<file path="config.mk">
export PLATFORM = asap7
export DESIGN_NAME = cla_serial_sched
export DESIGN_NICKNAME = d
export VERILOG_FILES = /design/src/rtl/cla_sched_pkg.sv /design/src/rtl/cla_nibble.sv /design/src/rtl/cla_serial_sched.sv
export SDC_FILE = /design/constraint.sdc
export NUM_CORES = 1
export LEC_CHECK = 0
export ABC_AREA = 1
export BUFFER_PORTS_ARGS = -buffer_cell BUFx3_ASAP7_75t_R
export CAP_MARGIN = 40
export CORE_UTILIZATION = 56
export CORNER = TC
export DETAILED_ROUTE_END_ITERATION = 10
export GPL_TIMING_DRIVEN = 0
export PLACE_DENSITY = 0.91
export SLEW_MARGIN = 5
export SYNTH_ARGS = -nofsm -noshare
export SYNTH_HDL_FRONTEND = slang
export SYNTH_HIERARCHICAL = 1
export SYNTH_MINIMUM_KEEP_SIZE = 0
export SYNTH_SLANG_ARGS = --single-unit
</file>
<file path="constraint.sdc">
# times in ps, capacitances in fF
create_clock -name clk -period 492 [get_ports clk]
set_input_delay 49.2 -clock clk [delete_from_list [all_inputs] [get_ports clk]]
set_output_delay 49.2 -clock clk [all_outputs]
set_load 2 [all_outputs]
</file>
<file path="src/rtl/cla_sched_pkg.sv">
// Shared types and constants for the serial carry-lookahead scheduler.
package cla_sched_pkg;

  localparam int NIBBLE_W = 4;

  typedef enum logic [1:0] {
    IDLE = 2'd0,
    BUSY = 2'd1,
    DONE = 2'd2
  } state_t;

endpackage

</file>
<file path="src/rtl/cla_nibble.sv">
// Combinational 4-bit carry-lookahead slice. Besides sum and carry-out it
// exposes the carry into bit 3, which the scheduler uses for signed overflow.
module cla_nibble
  import cla_sched_pkg::*;
(
  input  logic [NIBBLE_W-1:0] a,
  input  logic [NIBBLE_W-1:0] b,
  input  logic                cin,
  output logic [NIBBLE_W-1:0] sum,
  output logic                cout,
  output logic                c3
);

  logic [3:0] g;
  logic [3:0] p;
  logic [4:0] c;

  assign g = a & b;
  assign p = a ^ b;

  // Flat lookahead equations: every carry is a function of g, p and cin only.
  assign c[0] = cin;
  assign c[1] = g[0] | (p[0] & cin);
  assign c[2] = g[1] | (p[1] & g[0]) | (p[1] & p[0] & cin);
  assign c[3] = g[2] | (p[2] & g[1]) | (p[2] & p[1] & g[0])
              | (p[2] & p[1] & p[0] & cin);
  assign c[4] = g[3] | (p[3] & g[2]) | (p[3] & p[2] & g[1])
              | (p[3] & p[2] & p[1] & g[0]) | (p[3] & p[2] & p[1] & p[0] & cin);

  assign sum  = p ^ c[3:0];
  assign cout = c[4];
  assign c3   = c[3];

endmodule

</file>
<file path="src/rtl/cla_serial_sched.sv">
// Two-requester round-robin scheduler sharing one 4-bit CLA slice. A granted
// add runs one nibble per cycle (LSB first) with the carry chained in a
// register, then the result is offered on a response handshake.
// Optional feature: define CLA_SCHED_OVF_EN to add the rsp_ovf output.
module cla_serial_sched
  import cla_sched_pkg::*;
#(
  parameter int WIDTH = 64
) (
  input  logic             clk,
  input  logic             rst,
  input  logic             req0_valid,
  output logic             req0_ready,
  input  logic [WIDTH-1:0] req0_a,
  input  logic [WIDTH-1:0] req0_b,
  input  logic             req0_cin,
  input  logic             req1_valid,
  output logic             req1_ready,
  input  logic [WIDTH-1:0] req1_a,
  input  logic [WIDTH-1:0] req1_b,
  input  logic             req1_cin,
  output logic             rsp_valid,
  input  logic             rsp_ready,
  output logic             rsp_id,
  output logic [WIDTH-1:0] rsp_sum,
  output logic             rsp_cout
`ifdef CLA_SCHED_OVF_EN
  ,
  output logic             rsp_ovf
`endif
);

  localparam int NIB   = WIDTH / NIBBLE_W;
  localparam int CNT_W = (NIB > 1) ? $clog2(NIB) : 1;

  state_t               state_q, state_d;
  logic                 ptr_q;
  logic [CNT_W-1:0]     cnt_q;
  logic [WIDTH-1:0]     a_q, b_q, sum_q;
  logic                 carry_q;
  logic                 id_q;
  logic                 gnt0, gnt1, accept, step, last;
  logic [NIBBLE_W-1:0]  nib_sum;
  logic                 nib_cout, nib_c3;

  assign last = (cnt_q == CNT_W'(NIB - 1));

  // Next-state, arbitration and datapath enables; ptr_q holds the last grant.
  always_comb begin
    state_d = state_q;
    gnt0    = 1'b0;
    gnt1    = 1'b0;
    accept  = 1'b0;
    step    = 1'b0;
    case (state_q)
      IDLE: begin
        gnt0   = req0_valid & (~req1_valid | ptr_q);
        gnt1   = req1_valid & (~req0_valid | ~ptr_q);
        accept = gnt0 | gnt1;
        if (accept) state_d = BUSY;
      end
      BUSY: begin
        step = 1'b1;
        if (last) state_d = DONE;
      end
      DONE: begin
        if (rsp_ready) state_d = IDLE;
      end
      default: state_d = IDLE;
    endcase
  end

  // Readys are held low while reset is asserted.
  assign req0_ready = gnt0 & ~rst;
  assign req1_ready = gnt1 & ~rst;

  // FSM state register; reset aborts any operation in flight.
  always_ff @(posedge clk or posedge rst) begin
    if (rst) state_q <= IDLE;
    else     state_q <= state_d;
  end

  // Control and result registers: pointer, id, counter, carry chain, sum.
  always_ff @(posedge clk or posedge rst) begin
    if (rst) begin
      ptr_q   <= 1'b1;
      id_q    <= 1'b0;
      cnt_q   <= '0;
      carry_q <= 1'b0;
      sum_q   <= '0;
    end else if (accept) begin
      ptr_q   <= gnt1;
      id_q    <= gnt1;
      cnt_q   <= '0;
      carry_q <= gnt1 ? req1_cin : req0_cin;
    end else if (step) begin
      cnt_q   <= cnt_q + 1'b1;
      carry_q <= nib_cout;
      // New nibble enters at the top; after NIB steps nibble 0 sits at the LSB.
      sum_q   <= (sum_q >> NIBBLE_W) | (WIDTH'(nib_sum) << (WIDTH - NIBBLE_W));
    end
  end

  // Operand shift registers feed the slice from their low nibble; no reset needed.
  always_ff @(posedge clk) begin
    if (accept) begin
      a_q <= gnt1 ? req1_a : req0_a;
      b_q <= gnt1 ? req1_b : req0_b;
    end else if (step) begin
      a_q <= a_q >> NIBBLE_W;
      b_q <= b_q >> NIBBLE_W;
    end
  end

  cla_nibble u_nib (
    .a    (a_q[NIBBLE_W-1:0]),
    .b    (b_q[NIBBLE_W-1:0]),
    .cin  (carry_q),
    .sum  (nib_sum),
    .cout (nib_cout),
    .c3   (nib_c3)
  );

  assign rsp_valid = (state_q == DONE);
  assign rsp_id    = id_q;
  assign rsp_sum   = sum_q;
  assign rsp_cout  = carry_q;

`ifdef CLA_SCHED_OVF_EN
  logic ovf_q;

  // Signed overflow from the final nibble: carry into MSB xor carry out.
  always_ff @(posedge clk or posedge rst) begin
    if (rst)              ovf_q <= 1'b0;
    else if (step & last) ovf_q <= nib_c3 ^ nib_cout;
  end

  assign rsp_ovf = ovf_q;
`else
  logic unused_c3;
  assign unused_c3 = nib_c3;
`endif

endmodule

</file>
**Word level (Yosys, flattened, before mapping)**

Index checks and enable logic that the tools add are counted.

- Add/sub/neg operators: 1
- Mux-type cells: 19
- Eq/ne operators: 6
- Reductions and logical operators: 4
- Bitwise gates (word level): 42

Operators with widths:

| cell | count |
|---|---|
| 2-to-1 mux 64 bit | 6 |
| OR 60 x 64 -> 64 bit | 1 |
| AND 1 bit | 20 |
| OR 1 bit | 13 |
| 2-to-1 mux 4 bit | 2 |
| XOR 4 bit | 2 |
| 2-to-1 mux 1 bit | 7 |
| 2-to-1 mux 2 bit | 3 |
| case mux 2 bit (3 select lines) | 1 |
| NOT 1 bit | 5 |
| adder 4 x 1 -> 4 bit, second input constant | 1 |
| AND 4 bit | 1 |
| == test 4 bit, second input constant | 1 |
| != test 2 bit, second input constant | 2 |
| AND reduction 3 bit | 1 |
| == test 2 x 1 -> 1 bit, second input constant | 1 |
| == test 2 bit, second input constant | 1 |
| zero test 2 bit | 1 |
| != test 2 x 1 -> 1 bit, second input constant | 1 |
| AND reduction 2 bit | 1 |
| nonzero test 2 bit | 1 |

- Logic and storage cells: 80
- Input port bits: 263
- Register bits: 201

**Longest topological paths before layout**

Gate-level depths: netlist (run 1).

- Depth in word-level cells: 8
- Mapped depth: 7
- Mapped depth without buffers: 6

**By module**

The synthesis (run 1) kept the hierarchy.

Modules (own cells, without submodules):

| module | cells each | area an instance (um2) | times used |
|---|---|---|---|
| cla_serial_sched | 1,564 | 188.665 | 1 |
| cla_nibble | 22 | 2.683 | 1 |

**Least setup slack after synthesis (run 1)**

OpenSTA, ideal clock, no wires.

- Path type: input port to output port
- Start: in rst
- End: out req0_ready
- Cell stages on the path: 2
- Path slack: 96.5 ps
- Data arrival time: 346.3 ps
- Cell sequence: INVx1 > AND4x1

- Word-level cells in the longest chain between the ends: 2

RTL lines:

| element | line | text |
|---|---|---|
| from (decl) | cla_serial_sched.sv:11 | `input logic rst,` |
| NOT 1 bit | cla_serial_sched.sv:74 | `assign req0_ready = gnt0 & ~rst;` |
| AND 1 bit | cla_serial_sched.sv:74 |  |
| to (decl) | cla_serial_sched.sv:13 | `output logic req0_ready,` |

No other way between the ends.

**Worst setup path in the final report (run 1)**

- Start: reg state_q[0]
- End: out req0_ready

- Word-level cells in the longest chain between the ends: 3

RTL lines:

| element | line | text |
|---|---|---|
| from (decl) | cla_serial_sched.sv:36 | `state_t state_q, state_d;` |
| from (signal assigned) | cla_serial_sched.sv:80 | `else state_q <= state_d;` |
| zero test 2 bit | cla_serial_sched.sv:55 | `case (state_q)` |
| 2-to-1 mux 1 bit | cla_serial_sched.sv:55 |  |
| AND 1 bit | cla_serial_sched.sv:74 |  |

No other way between the ends.

==> impl_metrics.csv, run 1 <==
group,metric,value,unit
floorplanning,start_util,56.6,%
sta,fin_setup_tns,0,ps
synth,yosysSeqAreaShare,34.0,%
setup_path,timing.rr.start,"state_q[0]",
clocking,cts_max_level,1,
floorplanning,core-area,338,µm²
floorplanning,ios,332,
power,cellPowerDensity,13800,mW/mm²
clocking,tritoncts.num_buffers,24,
sta,drv_slew,0,
drt,vias,16100,
power,peakVddDrop,4.78,mV
drt,vias_per_cell,6.62,
layout,ff_latch_area,65.0,µm²
setup_path,critPathRequiredTime,443,ps
global_routing,grt_pass1_vias,16200,
setup_path,critPathKind,"reg -> out",
layout,num-fill-cells,1424,
clocking,clock-root-buffer,"BUFx4",
sta,clock_skew,8.07,ps
sta,relSlewSlack,67.1,%
global_routing,grt_max_degree,29,
global_routing,grt_pass1_wl,7740,µm
status,outcome,"complete, no violations",
power,p_sw,1.49,mW
place,numPortBuffers,331,
clocking,clk_path_buf_depth,3,
layout,multi_input_area,103,µm²
synth,synth_area,191,µm²
synth,ys_ff_latch,201,
layout,diodes,0,
worst_hold_path,min_from,"req1_b[1]",
drt,wl_per_cell,2.01,µm
layout,nets,2539,
drt,dr.pass1.iters,4,
layout,fin_area,253,µm²
clocking,clkLatencyLatePin,96,ps
drt,antenna_left,0,
synth,synth.avg_cell_area,0.121,µm²
layout,final_cell_mix,"376 x BUFx2, 341 x BUFx3, 329 x INVx1",
sta,rsz0062_at_grt,"no",
sta,fin_crit_sh,79.3,%
power,p_comb_share,59.1,%
power,p_leak,200,nW
synth,ys_types,31,
sta,setup_viol,0,
floorplanning,row_count,68,
synth,ys_warn_count,33,
setup_path,end_kind,"output pin",
floorplanning,die_width,20.5,µm
run,cap_violations,0,
power,seq_power_share,29.7,%
power,p_clk_share,11.2,%
drt,wl,4880,µm
place,gp_congestion,0.583,
setup_path,cp.arrival,341,ps
sta,finalHoldViolCount,0,
sta,worst_pin_slew,105,ps
drt,drc,0,
floorplanning,dieHeight,20.5,µm
clocking,cts_tree,"done",
power,power.share.switching,42.7,%
global_routing,grt-ovfl-total,0,
layout,drive_gt1_share,38.8,%
floorplanning,dieArea,420,µm²
setup_path,start_kind,"register",
layout,final_common_cell,"BUFx2",
layout,syn2layout_area_growth,32.2,%
power,p_int,2.00,mW
place,hpwl,3460,µm
clocking,cts_setup_buffers,0,
clocking,cts.sinks,201,
setup_path,critPathLaunch,"state_q[0]",
synth,postSynthCellCount,1586,
place,dp.cells,2127,
worst_hold_path,hp-class,"in -> reg",
global_routing,grtUsageTotal,14.1,%
layout,fin_cells,2428,
sta,min_period,390,ps
setup_path,path_max_fanout,10,
place,placed_area,228,µm²
clocking,path_clk_slew,16,ps
sta,hold_ws,0.562,ps
sta,fmax,2.56,GHz
drt,first_iter_violations,328,
==> routing by layer <==
layer | global-route usage (%) | wire (µm) | vias up
M4 | 3.88 | 615 | 243
M3 | 31.2 | 2500 | 1051
M7 | 0.0681 | 2 | -
M5 | 3.59 | 242 | 4
M1 | - | - | 6331
M2 | 29.4 | 1520 | 8443
M6 | 0.0305 | 1 | 2
==> critical path, stage by stage (launching register included) <==
cell,delay (ps)
DFFASRHQNx1,75
NAND2x2,27
INVx2,26
BUFx2,47
AND4x1,45
BUFx3,22
==> Yosys cell counts <==
cell           n  area share (%)
INVx1        329             7.5
XOR2x1         3            0.27
OR3x1          8            0.37
MAJx2          1           0.069
DFFHQNx1     128              20
OR2x4          1           0.061
AOI211x1       1           0.091
OAI22x1        1           0.076
OAI21x1      141             8.6
AOI22x1        1           0.076
BUFx2        111             4.2
NAND2x1        4            0.18
NAND2x2        2            0.15
XOR2x2         1           0.084
AND4x1         1           0.053
NOR2x1        79             3.6
NOR3x1       121              10
INVx2          2           0.061
NOR2x2         1           0.076
BUFx3         10            0.46
AND3x1         1           0.046
OR2x2          1           0.046
AOI21x1      245              15
XNOR2x2        1           0.084
AO21x1       189             8.6
AND2x2       125             5.7
TIEHIx1        1           0.023
FAx1           2            0.21
DFFASRHQNx1   73              14
AO22x1         1           0.069
NAND3x1        1           0.084
==> per-stage QoR <==
stage | setup WS, ps | power [mW] | util, %
after floorplan | 96.5 | 2.65 | -
after global placement | 4.42 | 2.96 | 67.3
after detailed placement | 199 | 3.00 | 67.5
after CTS | 102 | 3.47 | 74.6
after global routing | 91.6 | 3.62 | 74.8
final | 102 | 3.50 | 74.8
==> sequential cells by signal, summed over array words and instances (netlist names) <==
name and flops:
a_q 64, b_q 64, state_q 2, cnt_q 4
rsp_id 1, ptr_q 1, rsp_sum 64, rsp_cout 1
==> worst paths after layout <==
| path | end | slack [ps] | cells after the start |
|---|---|---|---|
| worst max-delay path | req0_ready | 102 | 5 |
| worst min-delay path | b_q[1] | 0.6 | 5 |
| worst max register to register | b_q[31] | 176 | 8 |
| worst min register to register | b_q[5] | 61 | 2 |
| max in group asynchronous | rsp_sum[39] | 366 | 6 |
| min in group asynchronous | rsp_id | 13 | 4 |
==> logic make-up after synthesis <==
logic type	Yosys count	share of synthesized area, %
adder cells (fa/ha/maj)	3	0.282
AO/OA/AOI/OAI	579	32.5
buffers and inverters	452	12.3
flip-flops	201	34.0
other	1	0.0229
XOR/XNOR	5	0.442
AND/OR/NAND/NOR	345	20.5
==> power groups by stage <==
stage	clock (mW)	combinational, mW	sequential, mW
4_1_cts	0.391	2.05	1.04
6_report	0.391	2.07	1.04
2_1_floorplan	0	1.62	1.03
3_3_place_gp	0	1.91	1.05
3_5_place_dp	0	1.95	1.05
5_1_grt	0.409	2.16	1.05
==> final cells by class <==
cell class | count | area share, %
multi-input combinational | 932 | 40.7
sequential | 201 | 25.7
timing repair buffer | 590 | 19.1
inverter | 331 | 5.74
buffer | 121 | 3.55
clock buffer | 42 | 2.35
tap | 136 | 1.57
tie | 73 | 1.26
clock inverter | 2 | 0.0461
==> what timing repair did <==
item | CTS | global route
gates resized for setup | 0 | 0
endpoints found under the hold margin | 149 | 7
hold buffers | 250 | 7
setup endpoints to repair | 0 | 0
Note: power is estimated with default switching activity, not from simulation.
==> run 2: changes to the inputs <==
==> constraint.sdc (replaced) <==
# times in ps, capacitances in fF
create_clock -name clk -period 360 [get_ports clk]
set_input_delay 36 -clock clk [delete_from_list [all_inputs] [get_ports clk]]
set_output_delay 36 -clock clk [all_outputs]
set_load 2 [all_outputs]
==> impl_metrics.csv, run 2 (synthesized netlist as in run 1, its figures left out) <==
group,metric,value,unit
sta,rsz0062_at_grt,"yes",
floorplanning,core-area,338,µm²
clocking,clk_path_buf_depth,3,
sta,relSlewSlack,75.6,%
clocking,cts_tree,"done",
setup_path,slowest_stage,"DFFASRHQNx1",
setup_path,end_kind,"output pin",
layout,final_cell_mix,"590 x BUFx2, 343 x BUFx3, 330 x INVx1",
setup_path,crit_chain,"NAND2x2, INVx2, NAND2x2, NOR2x1, BUFx3",
sta,finalHoldViolCount,0,
run,cap_violations,0,
setup_path,max_stage_delay,69,ps
drt,first_iter_violations,347,
setup_path,worst_path_most_repeated_cell,"NAND2x2",
clocking,clock-root-buffer,"BUFx4",
worst_hold_path,whs_endpoint,"b_q[55]",
sta,worst_pin_slew,78.0,ps
layout,num-fill-cells,1278,
global_routing,grt-ovfl-total,0,
drt,vias_per_cell,6.76,
sta,fmax,2.79,GHz
worst_hold_path,hold_depth,6,
layout,fin_cells,2640,
worst_hold_path,hp-class,"in -> reg",
setup_path,timing.rr.start,"state_q[1]",
drt,wl_per_cell,2.17,µm
setup_path,path_max_fanout,10,
global_routing,grt_max_degree,32,
drt,dr.pass1.iters,7,
sta,min_period,358,ps
setup_path,r2r_slack,18,ps
clocking,cts.sinks,201,
place,gp_congestion,0.572,
global_routing,grtUsageTotal,16.0,%
drt,vias,17800,
layout,diodes,0,
sta,drv_slew,0,
layout,ff_latch_area,65.0,µm²
setup_path,reg2reg_depth,9,
worst_hold_path,min_from,"req1_b[55]",
setup_path,critPathKind,"reg -> out",
floorplanning,die_width,20.5,µm
sta,fin_crit_sh,99.6,%
power,peakVddDrop,6.43,mV
clocking,path_clk_slew,16,ps
layout,syn2layout_area_growth,40.3,%
power,cellPowerDensity,18900,mW/mm²
floorplanning,start_util,56.6,%
sta,clock_skew,7.08,ps
floorplanning,dieHeight,20.5,µm
power,p_leak,216,nW
place,dp.cells,2127,
setup_path,start_kind,"register",
global_routing,grt_pass1_wl,8710,µm
clocking,clkLatencyLatePin,96,ps
floorplanning,row_count,68,
clocking,cts_max_level,1,
drt,drc,0,
setup_path,cp.arrival,322,ps
sta,fin_setup_tns,0,ps
floorplanning,dieArea,420,µm²
layout,nets,2754,
sta,setup_viol,0,
setup_path,timing.rr.end,"b_q[16]",
setup_path,critPathRequiredTime,324,ps
layout,final_common_cell,"BUFx2",
clocking,tritoncts.num_buffers,24,
global_routing,grt_pass1_vias,17700,
drt,antenna_left,0,
status,outcome,"complete, no violations",
layout,drive_gt1_share,44.0,%
layout,multi_input_area,103,µm²
drt,wl,5730,µm
place,numPortBuffers,331,
floorplanning,ios,332,
place,hpwl,3440,µm
run 2: cell types whose count changed in the layout (fill, tap and decap cells not counted):
cell    change
BUFx10      +1
BUFx2     +214
BUFx24      +1
BUFx3       +2
BUFx4       +1
BUFx4f      -4
BUFx8       -3
INVx1       +1
INVx3       -1
run 2: critical path: cells and delay by family (launching register included):
family	cells	cell delay, ps
AND/OR/NAND/NOR	3	101
flip-flops	1	69
buffers and inverters	2	53
run 2: repair_timing:
item,4_1_cts,5_1_grt
pin swaps,0,1
endpoints found under the hold margin,163,16
hold buffers,436,35
endpoints found under the setup margin,1,2
setup buffers,1,0
resized for setup,1,0
run 2: worst max path at each step:
stage          startpoint          to  slack (ps)  depth (start not counted)
2_1_floorplan  state_q[0]     b_q[62]         100                          6
3_3_place_gp          rst  req0_ready          56                          4
3_5_place_dp   state_q[0]      b_q[1]          64                          7
4_1_cts        state_q[0]  req0_ready           7                          5
5_1_grt        state_q[0]  req0_ready          -5                          5
6_report       state_q[1]  req1_ready           2                          5
run 2: area by class of cell:
type                    instances  area share [%]
clock inverters                 2          0.0326
multi-input cells             932            38.3
clock buffers                  39            2.15
flip-flops and latches        201            24.2
well taps                     136            1.48
inverters                     331            5.41
repair buffers                805            23.9
plain buffers                 121            3.35
tie cells                      73            1.19
run 2: report_power, final:
part	switching (mW)	internal, mW	leakage (nW)
logic	1.73	1.38	168
registers	0.199	1.23	40.8
clock network	0.233	0.300	7.67
total	2.16	2.91	216
run 2: metrics by stage:
stage / total power [mW] / cell area (µm²) / hold slack [ps] / utilization [%] / setup slack, ps
2_1_floorplan: 3.62 / 195 / 43.8 / - / 100
3_3_place_gp: 4.05 / 227 / 60.5 / 67.3 / 55.7
3_5_place_dp: 4.09 / 228 / 56.5 / 67.5 / 63.8
4_1_cts: 4.95 / 266 / -22.1 / 78.6 / 6.99
5_1_grt: 5.22 / 268 / 0.330 / 79.4 / -4.68
6_report: 5.07 / 268 / 2.81 / 79.4 / 1.55
run 2: routing by layer:
layer	routed length, µm	vias to the layer above	track usage (%)	share of wire (%)
M7	4	-	0	0.070
M6	1	2	0	0.017
M5	351	2	5.46	6.1
M4	718	321	4.54	13
M3	2990	1485	35.7	52
M2	1660	9268	31.9	29
M1	-	6759	-	-
==> run 3: changes to the inputs <==
--- a/config.mk
+++ b/config.mk
@@ -8,11 +8,11 @@
 export ABC_AREA = 1
 export BUFFER_PORTS_ARGS = -buffer_cell BUFx3_ASAP7_75t_R
 export CAP_MARGIN = 40
-export CORE_UTILIZATION = 56
+export CORE_UTILIZATION = 60
 export CORNER = TC
 export DETAILED_ROUTE_END_ITERATION = 10
 export GPL_TIMING_DRIVEN = 0
-export PLACE_DENSITY = 0.91
+export PLACE_DENSITY = 0.95
 export SLEW_MARGIN = 5
 export SYNTH_ARGS = -nofsm -noshare
 export SYNTH_HDL_FRONTEND = slang
==> constraint.sdc (replaced) <==
# times in ps, capacitances in fF
create_clock -name clk -period 430 [get_ports clk]
set_input_delay 43 -clock clk [delete_from_list [all_inputs] [get_ports clk]]
set_output_delay 43 -clock clk [all_outputs]
set_load 2 [all_outputs]
==> impl_metrics.csv, run 3 (synthesized netlist as in run 1, its figures left out) <==
group,metric,value,unit
global_routing,grt-ovfl-total,0,
power,power,4.12,mW
global_routing,grt_max_degree,32,
setup_path,end_kind,"output pin",
setup_path,critPathKind,"reg -> out",
clocking,path_clk_slew,18,ps
drt,vias,17300,
setup_path,r2r_slack,105,ps
layout,final_common_cell,"BUFx2",
sta,setup_viol,0,
setup_path,timing.rr.end,"a_q[45]",
setup_path,crit_family,"buffers and inverters",
power,p_sw,1.78,mW
drt,dr.pass1.iters,4,
power,p_comb_share,59.3,%
drt,vias_per_cell,6.95,
layout,drive_gt1_share,40.4,%
setup_path,critPathRequiredTime,387,ps
setup_path,endpoint,"req0_ready",
setup_path,max_stage_delay,77,ps
sta,relSlewSlack,66.8,%
run,cap_violations,0,
floorplanning,dieArea,394,µm²
floorplanning,start_util,61.2,%
setup_path,path_max_fanout,10,
global_routing,grt_pass1_wl,8620,µm
setup_path,start_kind,"register",
sta,worst_slack,37.6,ps
global_routing,grt_pass1_vias,17200,
floorplanning,die_width,19.9,µm
layout,num-fill-cells,1109,
worst_hold_path,hp-class,"in -> async",
power,p_int,2.33,mW
place,dp.cells,2121,
setup_path,critPathLaunch,"state_q[0]",
power,seq_power_share,29.1,%
place,placed_area,228,µm²
place,hpwl,3500,µm
clocking,cts_resized,0,
sta,fin_setup_tns,0,ps
sta,clock_skew,9.07,ps
sta,hold_ws,4.01,ps
place,pre_cts_ws,136,ps
sta,rsz0062_at_grt,"no",
drt,wl,5570,µm
clocking,tritoncts.num_buffers,24,
clocking,cts_max_level,1,
drt,antenna_left,0,
clocking,clkLatencyLatePin,99,ps
floorplanning,core-area,313,µm²
clocking,clock-root-buffer,"BUFx4",
sta,min_period,392,ps
setup_path,reg2reg_depth,8,
power,p_clk_share,11.6,%
drt,drc,0,
clocking,clk_path_buf_depth,3,
floorplanning,row_count,65,
layout,final_cell_mix,"434 x BUFx2, 341 x BUFx3, 328 x INVx1",
layout,nets,2599,
sta,fmax,2.55,GHz
layout,syn2layout_area_growth,34.6,%
sta,worst_pin_slew,106,ps
sta,fin_crit_sh,91.3,%
layout,diodes,0,
global_routing,grtUsageTotal,17.0,%
floorplanning,dieHeight,19.9,µm
setup_path,cp.depth,5,
drt,first_iter_violations,312,
place,gp_congestion,0.600,
setup_path,timing.rr.start,"state_q[0]",
place,numPortBuffers,331,
power,peakVddDrop,4.92,mV
sta,drv_slew,0,
drt,wl_per_cell,2.24,µm
power,power.share.switching,43.3,%
setup_path,slowest_stage,"DFFASRHQNx1",
layout,fin_area,257,µm²
floorplanning,ios,332,
power,cellPowerDensity,16000,mW/mm²
sta,finalHoldViolCount,0,
setup_path,worst-path-buf-inv,3,
setup_path,cp.arrival,349,ps
power,p_leak,206,nW
clocking,cts_setup_buffers,0,
layout,final_util,82.3,%
status,outcome,"complete, no violations",
clocking,cts_tree,"done",
setup_path,crit_chain,"NAND2x2, INVx2, BUFx2, AND4x1, BUFx3",
layout,fin_cells,2482,
clocking,cts.sinks,201,
run 3: changes by cell type in the layout (fill, tap and decap cells not counted), sizes merged:
cell  change
BUF     -153
INV       +1
run 3: what timing repair did:
item / 4_1_cts / 5_1_grt
hold endpoints to repair: 149 / 1
hold buffers: 316 / 1
endpoints found under the setup margin: 0 / 0
run 3: power by group through the flow:
stage / clock network, mW / logic, mW / registers, mW
6_report: 0.478 / 2.44 / 1.20
5_1_grt: 0.492 / 2.53 / 1.21
4_1_cts: 0.473 / 2.37 / 1.19
3_5_place_dp: 0 / 2.23 / 1.20
3_3_place_gp: 0 / 2.19 / 1.20
2_1_floorplan: 0 / 1.85 / 1.18
run 3: cell type report:
| class | count | area (µm²) | share of cell area (%) |
|---|---|---|---|
| Sequential cell | 201 | 65.0 | 25.2 |
| Tie cell | 73 | 3.19 | 1.24 |
| Timing Repair Buffer | 650 | 52.7 | 20.5 |
| Multi-Input combinational cell | 932 | 103 | 39.9 |
| Inverter | 331 | 14.5 | 5.64 |
| Clock buffer | 41 | 6.23 | 2.42 |
| Clock inverter | 3 | 0.248 | 0.0963 |
| Buffer | 121 | 8.97 | 3.48 |
| Tap cell | 130 | 3.79 | 1.47 |
run 3: per-layer routing:
metal | wire (µm) | global-route usage [%] | vias up | share of wire (%)
M3 | 2930 | 38.8 | 1488 | 53
M6 | 0 | 0 | 0 | 0
M2 | 1550 | 32.4 | 8970 | 28
M1 | - | - | 6451 | -
M4 | 698 | 4.86 | 341 | 13
M5 | 390 | 6.27 | 0 | 7.0
M7 | 0 | 0 | - | 0
run 3: worst min-delay path by stage:
stage,startpoint,to,slack [ps]
after floorplan,req1_a[60],a_q[60],51
after global placement,cnt_q[1],cnt_q[1],61
after detailed placement,cnt_q[1],cnt_q[1],63
after CTS,req1_b[63],b_q[63],0.2
after global routing,rst,rsp_id,0.2
final,rst,cnt_q[3],4
run 3: worst reg2reg max path, delay by kind of cell, from the launching register on:
kind | cells | stage delay, ps
flip-flops | 1 | 79
buffers and inverters | 4 | 142
AO/OA/AOI/OAI | 3 | 50
AND/OR/NAND/NOR | 1 | 37
